**src/rtl/serial_pattern_tx.sv**
```systemverilog
// serial_pattern_tx: parallel-to-serial pattern transmitter.
// A word accepted on start/ready is shifted out MSB-first on out, qualified
// by out_valid, repeated (repeats + 1) times with GAP idle cycles between
// frames; done pulses in the cycle after the final bit.
// Optional feature: define SERIAL_PATTERN_TX_PARITY_EN to append an
// even-parity bit after each frame.
// The repeat-count input is named repeats because repeat is a keyword.
// Handshake: start is taken at a rising edge only while ready=1; data and
// repeats are sampled on that same edge and ignored at all other times.
module serial_pattern_tx #(
  parameter int WIDTH = 8,
  parameter int GAP   = 2,
  parameter int RPT_W = 4
) (
  input  logic             clk,
  input  logic             reset,
  input  logic             start,
  input  logic [WIDTH-1:0] data,
  input  logic [RPT_W-1:0] repeats,
  output logic             ready,
  output logic             out,
  output logic             out_valid,
  output logic             done
);

  localparam int BW = (WIDTH > 1) ? $clog2(WIDTH) : 1;
  localparam int GW = (GAP > 1) ? $clog2(GAP) : 1;
  localparam logic [BW-1:0] BIT_LAST = BW'(WIDTH - 1);
  localparam logic [GW-1:0] GAP_LAST = GW'((GAP > 0) ? GAP - 1 : 0);

`ifdef SERIAL_PATTERN_TX_PARITY_EN
  typedef enum logic [1:0] {S_IDLE = 2'd0, S_SHIFT = 2'd1, S_GAP = 2'd2, S_PAR = 2'd3} state_t;
`else
  typedef enum logic [1:0] {S_IDLE = 2'd0, S_SHIFT = 2'd1, S_GAP = 2'd2} state_t;
`endif

  state_t             state, state_n;
  logic [WIDTH-1:0]   shreg, shreg_n;
  logic [WIDTH-1:0]   word, word_n;
  logic [RPT_W-1:0]   rpt_cnt, rpt_n;
  logic [BW-1:0]      bit_cnt, bit_n;
  logic [GW-1:0]      gap_cnt, gap_n;
  logic               frame_end;
  logic               out_n, valid_n, ready_n, done_n;

  // Next-state, datapath and output decode; outputs are computed from the
  // next state so that the registered outputs line up with the state.
  always_comb begin
    state_n   = state;
    shreg_n   = shreg;
    word_n    = word;
    rpt_n     = rpt_cnt;
    bit_n     = bit_cnt;
    gap_n     = gap_cnt;
    frame_end = 1'b0;

    case (state)
      S_IDLE: begin
        if (start) begin
          shreg_n = data;
          word_n  = data;
          rpt_n   = repeats;
          bit_n   = '0;
          gap_n   = '0;
          state_n = S_SHIFT;
        end
      end
      S_SHIFT: begin
        if (bit_cnt == BIT_LAST) begin
`ifdef SERIAL_PATTERN_TX_PARITY_EN
          state_n = S_PAR;
`else
          frame_end = 1'b1;
`endif
        end else begin
          shreg_n = shreg << 1;
          bit_n   = bit_cnt + 1'b1;
        end
      end
`ifdef SERIAL_PATTERN_TX_PARITY_EN
      S_PAR: begin
        frame_end = 1'b1;
      end
`endif
      S_GAP: begin
        if (gap_cnt == GAP_LAST) begin
          gap_n   = '0;
          state_n = S_SHIFT;
        end else begin
          gap_n = gap_cnt + 1'b1;
        end
      end
      default: state_n = S_IDLE;
    endcase

    // Repeated frames restart from the latched word, not the shifted copy.
    if (frame_end) begin
      if (rpt_cnt != '0) begin
        rpt_n   = rpt_cnt - 1'b1;
        shreg_n = word;
        bit_n   = '0;
        gap_n   = '0;
        if (GAP > 0) state_n = S_GAP;
        else         state_n = S_SHIFT;
      end else begin
        state_n = S_IDLE;
      end
    end

    out_n   = 1'b0;
    valid_n = 1'b0;
    if (state_n == S_SHIFT) begin
      out_n   = shreg_n[WIDTH-1];
      valid_n = 1'b1;
    end
`ifdef SERIAL_PATTERN_TX_PARITY_EN
    if (state_n == S_PAR) begin
      out_n   = ^word_n;
      valid_n = 1'b1;
    end
`endif
    ready_n = (state_n == S_IDLE);
    done_n  = frame_end && (rpt_cnt == '0);
  end

  // State, datapath and output registers with synchronous reset.
  always_ff @(posedge clk) begin
    if (reset) begin
      state     <= S_IDLE;
      shreg     <= '0;
      word      <= '0;
      rpt_cnt   <= '0;
      bit_cnt   <= '0;
      gap_cnt   <= '0;
      out       <= 1'b0;
      out_valid <= 1'b0;
      ready     <= 1'b1;
      done      <= 1'b0;
    end else begin
      state     <= state_n;
      shreg     <= shreg_n;
      word      <= word_n;
      rpt_cnt   <= rpt_n;
      bit_cnt   <= bit_n;
      gap_cnt   <= gap_n;
      out       <= out_n;
      out_valid <= valid_n;
      ready     <= ready_n;
      done      <= done_n;
    end
  end

endmodule

```
**config.mk**
```make
export PLATFORM = asap7
export DESIGN_NAME = serial_pattern_tx
export DESIGN_NICKNAME = d
export VERILOG_FILES = /design/src/rtl/serial_pattern_tx.sv
export SDC_FILE = /design/constraint.sdc
export NUM_CORES = 1
export LEC_CHECK = 0
export BUFFER_PORTS_ARGS = -buffer_cell BUFx2_ASAP7_75t_R
export CAP_MARGIN = 20
export CORE_MARGIN = 3
export CORE_UTILIZATION = 55
export CORNER = BC
export DETAILED_ROUTE_END_ITERATION = 7
export GPL_TIMING_DRIVEN = 0
export PLACE_DENSITY = 0.81
export SLEW_MARGIN = 40
export SYNTH_ARGS = -nofsm -noshare
export SYNTH_HDL_FRONTEND = slang
export SYNTH_SLANG_ARGS = --single-unit
```
**constraint.sdc**
```tcl
# times in ps, capacitances in fF
create_clock -name clk -period 285 [get_ports clk]
set_input_delay 42.75 -clock clk [delete_from_list [all_inputs] [get_ports clk]]
set_output_delay 42.75 -clock clk [all_outputs]
set_load 10 [all_outputs]
```
==> metrics.md, run 1 <==
| Metric | Value |
|---|---|
| Outcome | `finished clean` |
| Hold Fails Final Rpt | `0` |
| Routability-driven placement congestion ratio | `approximately 0.47` |
| Power density over cell area | `approximately 12,000 nW/µm²` |
| Die X-Extent | `12.4 µm` |
| Final setup violation count | `0` |
| Vias | `1,582` |
| Dpl hpwl | `about 330 µm` |
| DRT iter0 DRCs | `19` |
| Post-placement cell area | `25.0 µm²` |
| Seq/Total Area, Yosys | `37.7%` |
| Fmax | `around 5.0 GHz` |
| Cells after Synth | `roughly 170` |
| Clock buffer depth | `2` |
| Syn Nets | `183` |
| CTS resizes | `0` |
| Std cell rows | `22` |
| H-tree lvl count | `2` |
| Critical-path maximum fanout | `10` |
| Root buffer cell | `BUFx2` |
| Worst-path clk slew | `approximately 20 ps` |
| Fin area | `25.6 µm²` |
| Clock tree sinks | `29` |
| Layout net count | `207` |
| Share of cells above drive strength 1 | `between 40% and 50%` |
| Main synth FF type | `DFFHQNx1` |
| Synth unique cells | `33` |
| Max-cap viol count | `0` |
| Clock skew | `about 2.9 ps` |
| First-pass GRT wire length | `between 700 and 800 µm` |
| M4 WL | `between 40 and 50 µm` |
| Min Tclk post-route | `199 ps` |
| Crit path arrival time | `about 220 ps` |
| Slew of the pin with the lowest slew margin | `about 56 ps` |
| Critical Path Source Type | `flip-flop` |
| Pin count of the biggest net entering global routing | `11` |
| Vias in the first global route | `about 1,500` |
| # DRC | `0` |
| Syn_area_per_cell | `between 0.1 and 0.15 µm²` |
| Crit Path Class | `reg2reg` |
| Slowest cell delay on critical path | `53 ps` |
| Unrepaired setup endpoints after global routing | `no` |
| CTS tree | `built` |
| Final Cycle Share | `a little over two thirds` |
| GR Util All Layers | `around 3.6%` |
| Routed vias/inst | `around 6.7` |
| Setup_tns | `0 ps` |
| Leakage | `16.0 nW` |
| Yosys warns | `1` |
| Worst hold path class | `in2reg` |
| Starting Density | `about three fifths` |
| Post-route ant nets | `0` |
| # IOs | `19` |
| Remaining Overflow, GRT | `0` |
| Setup crit end kind | `flip-flop` |
| Inserted Diodes | `0` |
| Core ar. | `37.5 µm²` |
| Async set-or-reset flop fraction in the synthesized netlist | `0%` |
| Crit-path cells | `OR3x2 > OR4x1 > BUFx6f > OA211x2 > AOI221x1` |
| CP required | `309 ps` |
| Postcts setup bufs | `0` |
| Wire per inst | `1.82 µm` |
| VDD IR-drop max | `around 3100 µV` |
| Die H | `12.4 µm` |
| CTS Hold Bufs | `0` |
| Die Area | `~150 µm²` |
| Drt total wl | `432 µm` |
| M2 Wirelength | `about 150 µm` |
| DR WL M3 | `210 µm` |
| Number of synthesized register bits | `29` |
| Slowest library cell on the worst path | `DFFHQNx1` |
| CTS Buf Count | `5` |
| Syn Std Cell Area | `approximately 22 µm²` |
| # port buffers | `17` |
| Layout overhead on the synthesized area | `13.8%` |
| 1st-pass router iterations | `2` |
| Worst-Skew Late Latency | `37 ps` |
| Max_slew headroom | `roughly 80%` |
| Pins over their slew limit | `0` |
[cells in the mapped netlist, types with 2 or more instances]
cell type,count,area (µm²)
AO21x1,6,0.525
BUFx6f,4,0.583
DFFHQNx1,29,8.46
OA21x2,12,1.22
AND5x1,2,0.233
INVx1,12,0.525
NAND2x1,13,1.14
BUFx2,4,0.292
OR3x1,8,0.700
AND2x2,17,1.49
AOI21x1,4,0.467
AND3x1,8,0.700
OR3x4,2,0.262
OAI21x1,2,0.233
NOR2x1,11,0.962
OA211x2,9,1.05
AOI221x1,7,1.43
BUFx3,3,0.262
[report_power, final]
part	internal, mW	total [mW]	switching [mW]
registers	0.162	0.168	0.00591
clock network	0.0369	0.0887	0.0519
logic	0.0296	0.0603	0.0307
[layout make-up]
type | count | area, µm²
multi-input combinational | 114 | 12.2
sequential | 29 | 8.46
fill | 187 | 12.0
tap | 44 | 1.28
buffer | 12 | 1.25
clock buffer | 8 | 0.583
timing repair buffer | 17 | 1.24
inverter | 13 | 0.583
[stage by stage]
| stage | setup slack [ps] | utilization [%] | hold WS, ps | std cells | total power, mW |
|---|---|---|---|---|---|
| after global routing | 80.1 | 68.1 | 14.9 | 237 | 0.325 |
| final | 85.7 | 68.1 | 16.9 | 237 | 0.317 |
| after CTS | 86.4 | 68.1 | 15.7 | 237 | 0.318 |
| after floorplan | 99.6 | - | 40.1 | 168 | 0.223 |
| after detailed placement | 86.5 | 66.6 | 41.7 | 229 | 0.234 |
| after global placement | 86.4 | 66.6 | 41.2 | 229 | 0.233 |
[state kept, by name (all words and copies together), names as in the netlist]
register and cells:
out 1, shreg 8, bit_cnt 3, rpt_cnt 4, ready 1, word 8
state 2, done 1, gap_cnt 1
[kinds of logic after synthesis]
family                 count (synthesis)  share of synthesized area, %
AND/OR/NAND/NOR                       69                          28.8
flip-flops                            29                          37.7
AO/OA/AOI/OAI                         45                          25.4
buffers and inverters                 25                          8.18
[routing by layer]
layer / GRT usage (%) / share of wire (%) / vias to the layer above
M1: - / - / 634
M3: 6.68 / 49 / 91
M6: 0 / 0 / 0
M2: 7.24 / 35 / 840
M7: 0 / 0 / -
M5: 1.73 / 5.3 / 0
M4: 1.86 / 11 / 17
[path summary, 6_finish.rpt]
kind / from / to / slack, ps / cells after the start
worst max-delay path: bit_cnt[2] / shreg[4] / 86 / 5
worst min-delay path: reset / shreg[5] / 17 / 2
worst max register to register: bit_cnt[2] / shreg[4] / 86 / 5
worst min register to register: word[1] / shreg[1] / 42 / 1
[worst max-delay path: cells and delay by family (launching register included)]
kind	cells	cell delay (ps)
and+or+nand+nor	2	74
buffers and inverters	1	19
AOI/OAI and AO/OA	2	38
DFF	1	53
[placed cells by master (no fill, tap or decap), types with 2 or more instances in the layout]
master    netlist  final
AO21x1          6      6
NAND2x1        13     13
OA211x2         9      9
INVx1          12     12
AND2x2         17     17
OR3x1           8      8
BUFx2           4     29
AOI21x1         4      4
AND5x1          2      2
OA21x2         12     12
BUFx6f          4      4
AOI221x1        7      7
NOR2x1         11     11
OAI21x1         2      2
BUFx3           3      3
DFFHQNx1       29     29
OR3x4           2      2
AND3x1          8      8
Power figures use the tool's default switching activity.
==> inputs of run 2 (changes only) <==
--- a/config.mk
+++ b/config.mk
@@ -8,11 +8,11 @@
 export BUFFER_PORTS_ARGS = -buffer_cell BUFx2_ASAP7_75t_R
 export CAP_MARGIN = 20
 export CORE_MARGIN = 3
-export CORE_UTILIZATION = 55
+export CORE_UTILIZATION = 52
 export CORNER = BC
 export DETAILED_ROUTE_END_ITERATION = 7
 export GPL_TIMING_DRIVEN = 0
-export PLACE_DENSITY = 0.81
+export PLACE_DENSITY = 0.8
 export SLEW_MARGIN = 40
 export SYNTH_ARGS = -nofsm -noshare
 export SYNTH_HDL_FRONTEND = slang
==> constraint.sdc (replaced) <==
# times in ps, capacitances in fF
create_clock -name clk -period 180 [get_ports clk]
set_input_delay 27 -clock clk [delete_from_list [all_inputs] [get_ports clk]]
set_output_delay 27 -clock clk [all_outputs]
set_load 10 [all_outputs]
==> metrics.md, run 2 (synthesis results as in run 1) <==
| Metric | Value |
|---|---|
| Outcome | `finished clean` |
| Inserted Diodes | `0` |
| # IOs | `19` |
| Min Tclk post-route | `~180 ps` |
| Most frequent cells in the layout | `BUFx2, DFFHQNx1, AND2x2, NAND2x1` |
| Crit path arrival time | `around 200 ps` |
| Final Cycle Share | `between 90% and 100%` |
| Post-route ant nets | `0` |
| Core ar. | `40.6 µm²` |
| Crit Path Class | `reg2reg` |
| Clock network fraction of design power | `between 20% and 30%` |
| Critical-path maximum fanout | `8` |
| 1st-pass router iterations | `3` |
| PnR worst setup slack | `3.82 ps` |
| Place WS | `-11.4 ps` |
| Vias in the first global route | `roughly 1,600` |
| Hold Fails Final Rpt | `0` |
| VDD IR-drop max | `5640 µV` |
| Internal power | `approximately 360 µW` |
| Clock tree sinks | `29` |
| Pin count of the biggest net entering global routing | `11` |
| Slew of the pin with the lowest slew margin | `44.3 ps` |
| Clock skew | `approximately 2.7 ps` |
| Sw Share | `roughly 28%` |
| Clock buffer depth | `2` |
| DR WL M3 | `208 µm` |
| Dpl hpwl | `about 330 µm` |
| Max_slew headroom | `around 86%` |
| CTS Buf Count | `5` |
| Multi-input gate area | `roughly 12 µm²` |
| Fmax | `5.68 GHz` |
| Vias | `1,631` |
| Utilization after layout | `65.0%` |
| Die Area | `158 µm²` |
| Total Power | `504 µW` |
| Worst-path clk slew | `20 ps` |
| First-pass GRT wire length | `733 µm` |
| M2 Wirelength | `approximately 160 µm` |
| Drt total wl | `~460 µm` |
| Slowest library cell on the worst path | `DFFHQNx2` |
| DRT iter0 DRCs | `25` |
| Critical Path Source Type | `flip-flop` |
| Leakage | `around 17 nW` |
| # DRC | `0` |
| Std cell rows | `23` |
| Worst hold path class | `in2reg` |
| Setup_tns | `0 ps` |
| Wire per inst | `about 1.9 µm` |
| Comb power frac | `19.4%` |
| Final setup violation count | `0` |
| Crit-path cells | `AND4x2 > OR4x1 > BUFx6f > BUFx6f > AND2x4 > AND3x1` |
| # port buffers | `17` |
| CP required | `between 200 and 250 ps` |
| Top Registers | `shreg x8, word x8, rpt_cnt x4` |
| Placed cells | `between 200 and 250` |
| Pins over their slew limit | `0` |
| Routed vias/inst | `6.66` |
| Layout overhead on the synthesized area | `17.4%` |
| Setup crit end kind | `flip-flop` |
| Worst path most repeated cell | `BUFx6f` |
| Register area | `approximately 8.5 µm²` |
| Max-cap viol count | `0` |
| Slowest cell delay on critical path | `52 ps` |
| Die H | `12.6 µm` |
| Switching power | `142 µW` |
| Die X-Extent | `12.6 µm` |
| Starting Density | `55.3%` |
| Sequential power share | `a little over half` |
| Routability-driven placement congestion ratio | `0.476` |
| Non-Filler Instances | `245` |
| Unrepaired setup endpoints after global routing | `no` |
| Root buffer cell | `BUFx2` |
| H-tree lvl count | `2` |
| Power density over cell area | `about 19,000 nW/µm²` |
| GR Util All Layers | `under 10%` |
| Worst-Skew Late Latency | `37 ps` |
| FILL cells | `roughly 220` |
| Layout net count | `about 210` |
| CTS tree | `built` |
| Remaining Overflow, GRT | `0` |
| M4 WL | `between 50 and 60 µm` |
| Share of cells above drive strength 1 | `approximately 47%` |
## run 2: cell types whose count changed in the layout (fill, tap and decap cells not counted)
cell,change
BUFx3,+8
BUFx2,-3
DFFHQNx1,-3
DFFHQNx2,+3
BUFx4f,+2
AND2x2,-1
AND2x4,+1
AND3x1,-1
AND3x2,+1
BUFx6f,-1
NOR2x1,-1
NOR2x2,+1
## run 2: layout make-up
| cell class | instances | share of cell area [%] |
|---|---|---|
| Multi-Input combinational cell | 114 | 46.6 |
| Sequential cell | 29 | 32.2 |
| Tap cell | 46 | 5.09 |
| Clock buffer | 7 | 2.10 |
| Inverter | 13 | 2.21 |
| Timing Repair Buffer | 27 | 8.19 |
| Buffer | 9 | 3.54 |
## run 2: power by group through the flow
stage          Combinational [mW]  Sequential, mW  Clock (mW)
2_1_floorplan              0.0802           0.274           0
3_3_place_gp               0.0950           0.275           0
3_5_place_dp               0.0961           0.275           0
4_1_cts                    0.0964           0.266       0.141
5_1_grt                     0.101           0.267       0.150
6_report                   0.0976           0.266       0.141
## run 2: worst paths after layout
check | from | end | slack, ps | depth (start not counted)
min | repeats[2] | rpt_cnt[2] | 3 | 3
max reg2reg | rpt_cnt[1] | gap_cnt | 4 | 6
min reg2reg | word[2] | shreg[2] | 41 | 1
max | rpt_cnt[1] | gap_cnt | 4 | 6
## run 2: per-layer routing
layer / GRT usage, % / vias up / share of wire (%)
M6: 0 / 0 / 0
M2: 6.66 / 855 / 35
M7: 0 / - / 0
M4: 1.89 / 25 / 12
M3: 6.54 / 104 / 45
M1: - / 647 / -
M5: 2.34 / 0 / 8.0
## run 2: critical path: cells and delay by family, from the launching register on
| kind | cells | cell delay, ps |
|---|---|---|
| buffers and inverters | 2 | 30 |
| flip-flops | 1 | 52 |
| AND/OR/NAND/NOR | 4 | 85 |
## run 2: repair_timing
action | in CTS | in global routing
resized for setup | 2 | 6
pin swaps | 4 | 2
endpoints found under the setup margin | 9 | 17
hold buffers | 0 | 1
hold endpoints to repair | 0 | 2
gates cloned | 0 | 0
setup buffers | 5 | 4
## run 2: metrics by stage
stage	instance area (µm²)	hold slack, ps
after floorplan	22.5	29.9
after global placement	25.1	41.3
after detailed placement	25.1	41.2
after CTS	26.1	0.718
after global routing	26.4	1.86
final	26.4	3.42
==> inputs of run 3 (changes only) <==
--- a/config.mk
+++ b/config.mk
@@ -7,12 +7,12 @@
 export LEC_CHECK = 0
 export BUFFER_PORTS_ARGS = -buffer_cell BUFx2_ASAP7_75t_R
 export CAP_MARGIN = 20
-export CORE_MARGIN = 3
-export CORE_UTILIZATION = 52
+export CORE_UTILIZATION = 25
 export CORNER = BC
 export DETAILED_ROUTE_END_ITERATION = 7
+export GPL_ROUTABILITY_DRIVEN = 1
 export GPL_TIMING_DRIVEN = 0
-export PLACE_DENSITY = 0.8
+export PLACE_DENSITY = 0.48
 export SLEW_MARGIN = 40
 export SYNTH_ARGS = -nofsm -noshare
 export SYNTH_HDL_FRONTEND = slang
==> metrics.md, run 3 (synthesis results as in run 1) <==
| Metric | Value |
|---|---|
| Worst-path clk slew | `24 ps` |
| Leading cell type in the layout, fill and taps excluded | `BUFx2` |
| Clock tree sinks | `29` |
| Die X-Extent | `11.5 µm` |
| Utilization after layout | `31.5%` |
| CTS Buf Count | `5` |
| Worst-Skew Late Latency | `roughly 37 ps` |
| Hold Fails Final Rpt | `0` |
| Dpl hpwl | `between 300 and 400 µm` |
| Final setup violation count | `0` |
| Routed vias/inst | `around 5.8` |
| Vias in the first global route | `between 1,500 and 2,000` |
| GR Util All Layers | `between 4 and 5%` |
| Worst hold path class | `in2reg` |
| Placed cells | `between 200 and 300` |
| Vias | `1,558` |
| CP required | `208 ps` |
| FILL cells | `~460` |
| Std cell rows | `34` |
| Pin count of the biggest net entering global routing | `11` |
| DRT iter0 DRCs | `17` |
| Power density over cell area | `about 20,000 nW/µm²` |
| Routability-driven placement congestion ratio | `a little over 0.5` |
| Total Power | `around 530 µW` |
| Hold_sp | `repeats[2]` |
| Critical-path maximum fanout | `5` |
| Internal power | `~380 µW` |
| # DRC | `0` |
| Inserted Diodes | `0` |
| Fmax | `~5.7 GHz` |
| Starting Density | `about 26%` |
| Clock network fraction of design power | `a little under a third` |
| Setup crit end kind | `flip-flop` |
| Wire per inst | `roughly 1.7 µm` |
| VDD IR-drop max | `3650 µV` |
| Hold EP | `rpt_cnt[2]` |
| First-pass GRT wire length | `roughly 730 µm` |
| Place WS | `-14.4 ps` |
| Clock buffer depth | `2` |
| Worst reg2reg startpoint | `bit_cnt[2]` |
| Layout net count | `217` |
| Die Area | `between 100 and 150 µm²` |
| Crit Path Class | `reg2reg` |
| H-tree lvl count | `2` |
| Remaining Overflow, GRT | `0` |
| Top Registers | `shreg x8, word x8, rpt_cnt x4` |
| Comb power frac | `18.4%` |
| Non-Filler Instances | `270` |
| Most frequent cells in the layout | `BUFx2, DFFHQNx1, AND2x2, NAND2x1` |
| Switching power | `approximately 150 µW` |
| # port buffers | `17` |
| Pins over their slew limit | `0` |
| # IOs | `19` |
| Die H | `about 11 µm` |
| Unrepaired setup endpoints after global routing | `yes` |
| Reg2reg path depth | `5` |
| Critical Path Source Type | `flip-flop` |
| Min Tclk post-route | `about 180 ps` |
| Outcome | `finished clean` |
| Slew of the pin with the lowest slew margin | `around 46 ps` |
| Reg2Reg Setup Slack | `slightly below 4 ps` |
| Layout overhead on the synthesized area | `21.6%` |
| Worst Hold Path Cells | `3` |
| Drt total wl | `469 µm` |
| RR Endpoint | `shreg[3]` |
| Max-cap viol count | `0` |
| Post-route ant nets | `0` |
| Max_slew headroom | `85.6%` |
| Root buffer cell | `BUFx2` |
| PnR worst setup slack | `about 3.8 ps` |
| Crit path arrival time | `between 200 and 250 ps` |
| Final Cycle Share | `between 90% and 100%` |
| Clock skew | `between 3 and 4 ps` |
| Leakage | `between 15 and 20 nW` |
| 1st-pass router iterations | `3` |
| Sw Share | `about 28%` |
| Share of cells above drive strength 1 | `about half` |
| Core ar. | `between 80 and 90 µm²` |
| CTS tree | `built` |
| Sequential power share | `between 50% and 60%` |
## run 3: cell types whose count changed in the layout (fill, tap and decap cells not counted), sizes merged
| cell | delta |
|---|---|
| INV | +1 |
| BUF | +2 |
## run 3: power by group through the flow
stage	sequential, mW	combinational, mW	clock [mW]
after global routing	0.267	0.101	0.175
final	0.266	0.0974	0.167
after detailed placement	0.275	0.0968	0
after global placement	0.275	0.0966	0
after CTS	0.266	0.0977	0.169
after floorplan	0.274	0.0802	0
## run 3: per-layer routing
| metal | vias up | share of wire (%) | track usage, % | wire, µm |
|---|---|---|---|---|
| M1 | 653 | - | - | - |
| M2 | 848 | 46 | 10.5 | 218 |
| M3 | 43 | 46 | 8.22 | 215 |
| M4 | 14 | 4.7 | 1.71 | 22 |
| M5 | 0 | 2.6 | 1.40 | 12 |
| M6 | 0 | 0 | 0 | 0 |
| M7 | - | 0 | 0 | 0 |
## run 3: metrics by stage
| stage | setup TNS [ps] | instance area (µm²) | hold WS [ps] |
|---|---|---|---|
| 6_report | 0 | 27.3 | 1.66 |
| 5_1_grt | -5.68 | 27.3 | 1.45 |
| 4_1_cts | -38.3 | 27.1 | 1.29 |
| 3_5_place_dp | -107 | 25.7 | 41.2 |
| 3_3_place_gp | -101 | 25.7 | 41.3 |
| 2_1_floorplan | -15.9 | 22.5 | 29.9 |
## run 3: area by class of cell
cell class / count / area (µm²) / area share [%]
multi-input combinational: 114 / 12.2 / 44.8
sequential: 29 / 8.50 / 31.1
timing repair buffer: 30 / 2.39 / 8.76
tap: 68 / 1.98 / 7.26
buffer: 9 / 0.933 / 3.42
clock buffer: 6 / 0.598 / 2.19
inverter: 13 / 0.583 / 2.14
clock inverter: 1 / 0.0729 / 0.267
## run 3: worst max-delay path by stage
stage                           from  endpoint  cells after the start
after floorplan           bit_cnt[0]     ready                      6
after global placement    bit_cnt[0]  shreg[3]                      6
after detailed placement  bit_cnt[0]  shreg[4]                      6
after CTS                 bit_cnt[0]  shreg[6]                      6
after global routing      bit_cnt[2]  shreg[6]                      5
final                     bit_cnt[2]  shreg[3]                      5
## run 3: critical path, cell delays in order, from the launching register on
cell      delay [ps]
DFFHQNx2          45
OR3x2             31
OR4x1             35
BUFx6f            18
OA211x2           27
AOI221x1          11
## run 3: timing repair
| item | in CTS | in global routing |
|---|---|---|
| gates resized for setup | 1 | 6 |
| setup buffers | 6 | 4 |
| pin swaps | 5 | 3 |
| hold buffers | 2 | 0 |
| endpoints found under the hold margin | 4 | 0 |
| endpoints found under the setup margin | 15 | 19 |
| gates cloned | 1 | 0 |
